===== src/rtl/gpu_input_cond.sv =====
// Input conditioning for cabinet controls: synchronize, debounce, SOCD-neutralize
// joysticks and stretch coin switches into fixed-length frame pulses.
module gpu_input_cond #(
    parameter int unsigned DEB_DIV     = 4096,
    parameter int unsigned COIN_FRAMES = 4
) (
    input  logic       bus_clk,
    input  logic       bus_rst,
    input  logic       bus_eof,
    input  logic [1:0] raw_start_n,
    input  logic [1:0] raw_coin_n,
    input  logic [5:0] raw_joy1_n,
    input  logic [5:0] raw_joy2_n,
    output logic [1:0] start_n,
    output logic [1:0] coin_n,
    output logic [5:0] joy1_n,
    output logic [5:0] joy2_n
);

    localparam int unsigned NB = 16;
    localparam int unsigned PW = $clog2(DEB_DIV);
    localparam int unsigned CW = 8;

    typedef enum logic [1:0] {
        COIN_IDLE    = 2'd0,
        COIN_ACTIVE  = 2'd1,
        COIN_HOLDOFF = 2'd2
    } coin_state_t;

    // Bit map: [1:0] start, [3:2] coin, [9:4] joy1, [15:10] joy2
    logic [NB-1:0] raw_c;
    logic [NB-1:0] sync1, sync2;
    logic [NB-1:0] hist0, hist1, hist2;
    logic [NB-1:0] deb;
    logic [NB-1:0] agree_c;
    logic [PW-1:0] pre;
    logic          tick_c;

    logic [1:0]    deb_coin_c;
    logic [1:0]    coin_prev;
    logic [1:0]    press_c;
    coin_state_t   coin_st    [2];
    coin_state_t   coin_st_nx [2];
    logic [CW-1:0] coin_cnt    [2];
    logic [CW-1:0] coin_cnt_nx [2];

    assign raw_c   = {raw_joy2_n, raw_joy1_n, raw_coin_n, raw_start_n};
    assign tick_c  = (pre == PW'(DEB_DIV - 1));
    assign agree_c = ~(sync2 ^ hist0) & ~(sync2 ^ hist1) & ~(sync2 ^ hist2);

    // Opposing directions pressed together cancel to neutral
    function automatic logic [5:0] socd(input logic [5:0] j);
        logic [5:0] r;
        r = j;
        if (!j[0] && !j[1]) r[1:0] = 2'b11;
        if (!j[2] && !j[3]) r[3:2] = 2'b11;
        return r;
    endfunction

    // Synchronizer, prescaler and 4-sample agreement debouncer
    always_ff @(posedge bus_clk) begin
        if (bus_rst) begin
            sync1 <= '1;
            sync2 <= '1;
            hist0 <= '1;
            hist1 <= '1;
            hist2 <= '1;
            deb   <= '1;
            pre   <= '0;
        end else begin
            sync1 <= raw_c;
            sync2 <= sync1;
            pre   <= tick_c ? '0 : pre + PW'(1);
            if (tick_c) begin
                hist0 <= sync2;
                hist1 <= hist0;
                hist2 <= hist1;
                deb   <= (deb & ~agree_c) | (sync2 & agree_c);
            end
        end
    end

    assign deb_coin_c = deb[3:2];
    assign press_c    = coin_prev & ~deb_coin_c;

    // Coin pulse stretchers; eof is ignored in IDLE so the arming cycle never counts
    always_comb begin
        for (int i = 0; i < 2; i++) begin
            coin_st_nx[i]  = coin_st[i];
            coin_cnt_nx[i] = coin_cnt[i];
            case (coin_st[i])
                COIN_IDLE: begin
                    if (press_c[i]) begin
                        coin_st_nx[i]  = COIN_ACTIVE;
                        coin_cnt_nx[i] = '0;
                    end
                end
                COIN_ACTIVE: begin
                    if (bus_eof) begin
                        if (coin_cnt[i] == CW'(COIN_FRAMES - 1)) begin
                            coin_st_nx[i] = COIN_HOLDOFF;
                        end else begin
                            coin_cnt_nx[i] = coin_cnt[i] + CW'(1);
                        end
                    end
                end
                COIN_HOLDOFF: begin
                    if (deb_coin_c[i]) coin_st_nx[i] = COIN_IDLE;
                end
                default: coin_st_nx[i] = COIN_IDLE;
            endcase
        end
    end

    always_ff @(posedge bus_clk) begin
        if (bus_rst) begin
            for (int i = 0; i < 2; i++) begin
                coin_st[i]  <= COIN_IDLE;
                coin_cnt[i] <= '0;
            end
            coin_prev <= 2'b11;
            coin_n    <= 2'b11;
            start_n   <= 2'b11;
            joy1_n    <= 6'h3f;
            joy2_n    <= 6'h3f;
        end else begin
            for (int i = 0; i < 2; i++) begin
                coin_st[i]  <= coin_st_nx[i];
                coin_cnt[i] <= coin_cnt_nx[i];
                coin_n[i]   <= (coin_st_nx[i] != COIN_ACTIVE);
            end
            coin_prev <= deb_coin_c;
            start_n   <= deb[1:0];
            joy1_n    <= socd(deb[9:4]);
            joy2_n    <= socd(deb[15:10]);
        end
    end

endmodule


===== config.mk =====
export PLATFORM = asap7
export DESIGN_NAME = gpu_input_cond
export DESIGN_NICKNAME = d
export VERILOG_FILES = /design/src/rtl/gpu_input_cond.sv
export SDC_FILE = /design/constraint.sdc
export NUM_CORES = 1
export LEC_CHECK = 0
export ABC_AREA = 1
export BUFFER_PORTS_ARGS = -buffer_cell BUFx4_ASAP7_75t_R
export CAP_MARGIN = 25
export CORE_UTILIZATION = 30
export CORNER = BC
export DETAILED_ROUTE_END_ITERATION = 6
export GPL_TIMING_DRIVEN = 0
export PLACE_DENSITY = 0.46
export SLEW_MARGIN = 20
export SYNTH_ARGS = -nofsm -noshare
export SYNTH_HDL_FRONTEND = slang
export SYNTH_SLANG_ARGS = --single-unit

===== constraint.sdc =====
# times in ps, capacitances in fF
create_clock -name bus_clk -period 208 [get_ports bus_clk]
set_clock_uncertainty 10 [all_clocks]
set_input_delay 20.8 -clock bus_clk [delete_from_list [all_inputs] [get_ports bus_clk]]
set_output_delay 20.8 -clock bus_clk [all_outputs]
set_load 1 [all_outputs]

# Word-level counts from Yosys, hierarchy flattened
# Memory sizes are Yosys's and may differ from the RTL's.
# Cells that the tools add are included.
# word_totals
regBits	126
mem_bits_rw	20
word_cells	92
memories	2
# classes
add_sub_neg	3
eq_ne	9
n_mux	25
bitwise	18
n_reduce_logical	19
# mem_list
memory	depth	width	read_ports	rd_ports_with_merged_regs	write_ports	line_no	text
coin_cnt	2	8	2	0	2	44	logic [CW-1:0] coin_cnt [2];
coin_st	2	2	2	0	2	42	coin_state_t coin_st [2];
# ops
operator	count
16-bit bitwise AND	4
8-bit 2-to-1 mux	8
16-bit NOT	4
16-bit bitwise XOR	3
8-bit one-hot mux with 2 select lines	2
2-bit 2-to-1 mux	10
8-bit by 1-bit adder with 8-bit output (second input constant)	2
8-bit by 2-bit equality test with 1-bit output (second input constant)	2
16-bit bitwise OR	1
12-bit by 1-bit adder with 12-bit output (second input constant)	1
12-bit equality test (second input constant)	1
2-bit one-hot mux with 3 select lines	2
2-bit OR reduction	5
1-bit logical NOT	8
2-bit by 1-bit equality test with 1-bit output (second input constant)	2
2-bit equality test (second input constant)	2
1-bit logical AND	4
2-bit logical NOT	2
2-bit by 1-bit inequality test with 1-bit output (second input constant)	2
1-bit bitwise OR	4
1-bit 2-to-1 mux	3
2-bit bitwise AND	1
2-bit NOT	1

# Depth between registers and ports, before layout
# depth
ltp_word	7
mapped_depth	8

# Worst setup path after synthesis
# Ideal clock, no wire load.
# synth_path
path_type	register to register
startpoint	mem coin_cnt[0][0]
endpoint	mem coin_cnt[0][1]
setup_ps	14.0
t_arrival_ps	185.3
t_required_ps	184.0
slack_ps	-1.3
path_stages_with_launch	9
path_buffers	0
period_less_slack_ps	209.3
path_cell_list	DFFHQNx1 -> NOR2x1 -> INVx1 -> NOR2x1 -> AOI21x1 -> INVx1 -> NAND2x1 -> NAND2x1 -> AOI21x1
# synth_lines
item	line_no
start: declaration	44

# Final worst setup path
# layout_path
startpoint	reg pre[8]
endpoint	reg hist1[5]
# layout_via
elab_chain_cells	1
# layout_rtl
item	line_no	text
start: declaration	36	logic [PW-1:0] pre;
start signal: assignment	73	pre <= tick_c ? '0 : pre + PW'(1);
12-bit equality test	48	assign tick_c = (pre == PW'(DEB_DIV - 1));
end signal: assignment	76	hist1 <= hist0;
end: declaration	33	logic [NB-1:0] hist0, hist1, hist2;
# Every way passes these cells.
# A chain may end at the register's enable or synchronous reset.

==> run metrics <==
status=complete, no violations; Sw Share=around 23%; switching power=0.532 mW; Worst Setup End Kind=register; hold_sp=bus_rst; dpl hpwl=around 1300 um; Critical Path RT=around 250 ps; total grt overflow=0; clock power share=about half; clk buf depth=2; FFs w/ async S/R, synth=0%; R2R cell count=8; commonest non-fill, non-tap cell in the layout=NAND2x1; count of state elements after synthesis=about 150; DR vias=between 6000 and 7000; drt initial violations=64; Util after Layout=36.0%; Clk Latency, worst-skew pair=64 ps; worst hold stages=4; Avg Cell Area, Syn=between 0.1 and 0.15 um^2; n_diodes=0; Final #Nets=about 930; peak fanout along the critical path=10; Ports=35; Slew @ Worst Pin=56.6 ps; Mapped Cells=just under 800; CP max stage delay=42 ps; Endpoint, Worst Hold=coin_st[0][2]; Mapped Area=99.2 um^2; min-delay worst type=in -> reg; Reg clk slew, reported paths=around 14 ps; Root Buffer=BUFx4; Worst EP arrival=around 240 ps; antenna-violating nets left=0; RSZ-0062 raised after global routing=no; distinct cell type count after synthesis=29; Core Area=approximately 330 um^2; worst rel slew slack=around 80%; Pwr Density=roughly 20000 mW/mm^2; first-pass GRT wire length=a little under 3000 um; top_reg_cell synth=DFFHQNx1; RePlAce Congestion=0.533; sequential power share=approximately 46%; Final min period=199 ps; Worst path slowest cell=DFFHQNx1; drt drc=0; die area=408 um^2; area delta synth->final=19.0%; number of core rows=67; share of layout cells above drive strength 1=28.6%; Setup violations, final=0; Pleak=between 70 and 80 nW; Syn. warnings=1; vias in the first global route=about 6000; Crit path max-delay family=simple AND/OR/NAND/NOR gates; CTS sink count=146; drt via density=between 5 and 6; MaxCap Viol Count=0; wire per inst=approximately 1.8 um; post-synthesis sequential area ratio=approximately 43%; crit path buf inv count=3; pre-CTS WS=-22.1 ps; pin count of the biggest net entering global routing=17; Logic pwr share=around 5.5%; Max Slew Vio Count=0; I/O Buffers=34; wirelength, routed=approximately 1900 um; Final WS setup=slightly below 9 ps; H-tree levels=4; initial core utilization=a little under a third; Die Ht=just over 20 um; CTS tree=done; Reg2Reg Setup Slack=9 ps; drt pass-1 iters=3; cts bufs inserted=17; critical path class=reg -> reg; Chip Width=slightly above 20 um; f_max=5.02 GHz; crit share post-route=approximately 96%; Synth Net Count=just over 800; crit start category=register; P_int=1.83 mW; worst r2r src=pre[8]; crit-path cells=NOR2x1 -> AND3x1 -> BUFx2 -> NAND2x2 -> BUFx6f -> BUFx6f -> NAND2x1 -> NAND2x1; most frequent cells in the layout=200 x NAND2x1, 146 x DFFHQNx1, 92 x BUFx2; total track usage=5.88%; R2R Path End=hist1[5]; VDD IR max=0.00769 V; endpoints failing hold=0
power groups by stage:
stage          sequential [mW]  combinational [mW]  clock [mW]
2_1_floorplan             1.11              0.0799           0
4_1_cts                   1.08               0.131        1.17
5_1_grt                   1.08               0.137        1.21
3_5_place_dp              1.11               0.105           0
6_report                  1.08               0.130        1.16
3_3_place_gp              1.11               0.105           0
kinds of logic after synthesis:
logic type	after synthesis	share of synthesized area, %
flip-flops	146	42.9
AND/OR/NAND/NOR	368	33.9
XOR/XNOR	5	0.808
buffers and inverters	123	6.92
AO/OA/AOI/OAI	144	15.4
state kept, by name, indices dropped and copies added, names as in the netlist:
name / cells
coin_cnt: 16
joy1_n: 6
pre: 12
hist0: 16
coin_prev: 2
coin_st: 4
deb: 16
joy2_n: 6
sync2: 16
sync1: 16
hist1: 16
start_n: 2
coin_n: 2
hist2: 16
what timing repair did:
item / 4_1_cts / 5_1_grt
hold endpoints to repair: 41 / 1
setup buffers: 8 / 2
setup endpoints to repair: 83 / 46
hold buffers: 62 / 1
gates cloned: 0 / 1
resized for setup: 1 / 4
pin swaps: 4 / 3
metrics by stage:
stage               total power [mW]  TNS [ps]  cells  area (um^2)  hold WS [ps]
finish                          2.36         0   1060          118          2.01
global route                    2.42         0   1060          118         0.381
CTS                             2.38         0   1056          118         0.117
detailed placement              1.22     -1160    954          107          20.6
global placement                1.22     -1104    954          107          20.6
floorplan                       1.19         0    786         99.2          15.4
worst register-to-register path: stages, from the launching register on:
cell	delay [ps]
DFFHQNx1	42
NOR2x1	17
AND3x1	14
BUFx2	22
NAND2x2	22
BUFx6f	19
BUFx6f	19
NAND2x1	13
NAND2x1	11
synthesized netlist by cell type, types with 2 or more instances:
cell / count / area, um^2
OA21x2: 41 / 4.18
OR4x1: 2 / 0.204
AOI22x1: 8 / 1.17
NAND2x2: 2 / 0.292
AOI21x1: 29 / 3.38
AND3x1: 5 / 0.437
XOR2x2: 2 / 0.321
AND2x2: 19 / 1.66
BUFx6f: 3 / 0.437
XNOR2x2: 3 / 0.481
BUFx2: 28 / 2.04
INVx1: 87 / 3.81
NAND3x1: 10 / 1.60
AO21x1: 40 / 3.50
OAI21x1: 25 / 2.92
OR2x2: 18 / 1.57
NAND2x1: 201 / 17.6
OR3x1: 11 / 0.962
INVx2: 2 / 0.117
DFFHQNx1: 146 / 42.6
AND4x1: 18 / 1.84
NOR2x1: 79 / 6.91
per-layer routing:
metal  routed length (um)  GRT usage (%)  vias to the layer above
M1                      -              -                     2720
M2                    878           14.0                     3361
M3                    913           11.7                      148
M4                     70           1.61                       37
M5                     33           1.34                        0
M6                      0              0                        0
M7                      0              0                        -
how the worst max path moves through the flow:
stage | from | slack, ps | depth (start not counted) | end
after floorplan | coin_cnt[0][0] | 0.09 | 8 | coin_cnt[0][1]
after global placement | coin_cnt[0][0] | -26 | 8 | coin_cnt[0][1]
after detailed placement | pre[0] | -22 | 7 | pre[6]
after CTS | pre[8] | 1 | 8 | hist1[5]
after global routing | pre[6] | 0.2 | 7 | pre[4]
final | pre[8] | 9 | 8 | hist1[5]
cell type report:
cell class,count,area (um^2)
Timing Repair Buffer,108,9.08
Buffer,34,2.99
Fill cell,1644,210
Inverter,89,3.92
Tap cell,134,3.91
Clock buffer,24,4.97
Sequential cell,146,42.6
Clock inverter,8,0.729
Multi-Input combinational cell,517,49.9
(Power assumes the default switching activity.)
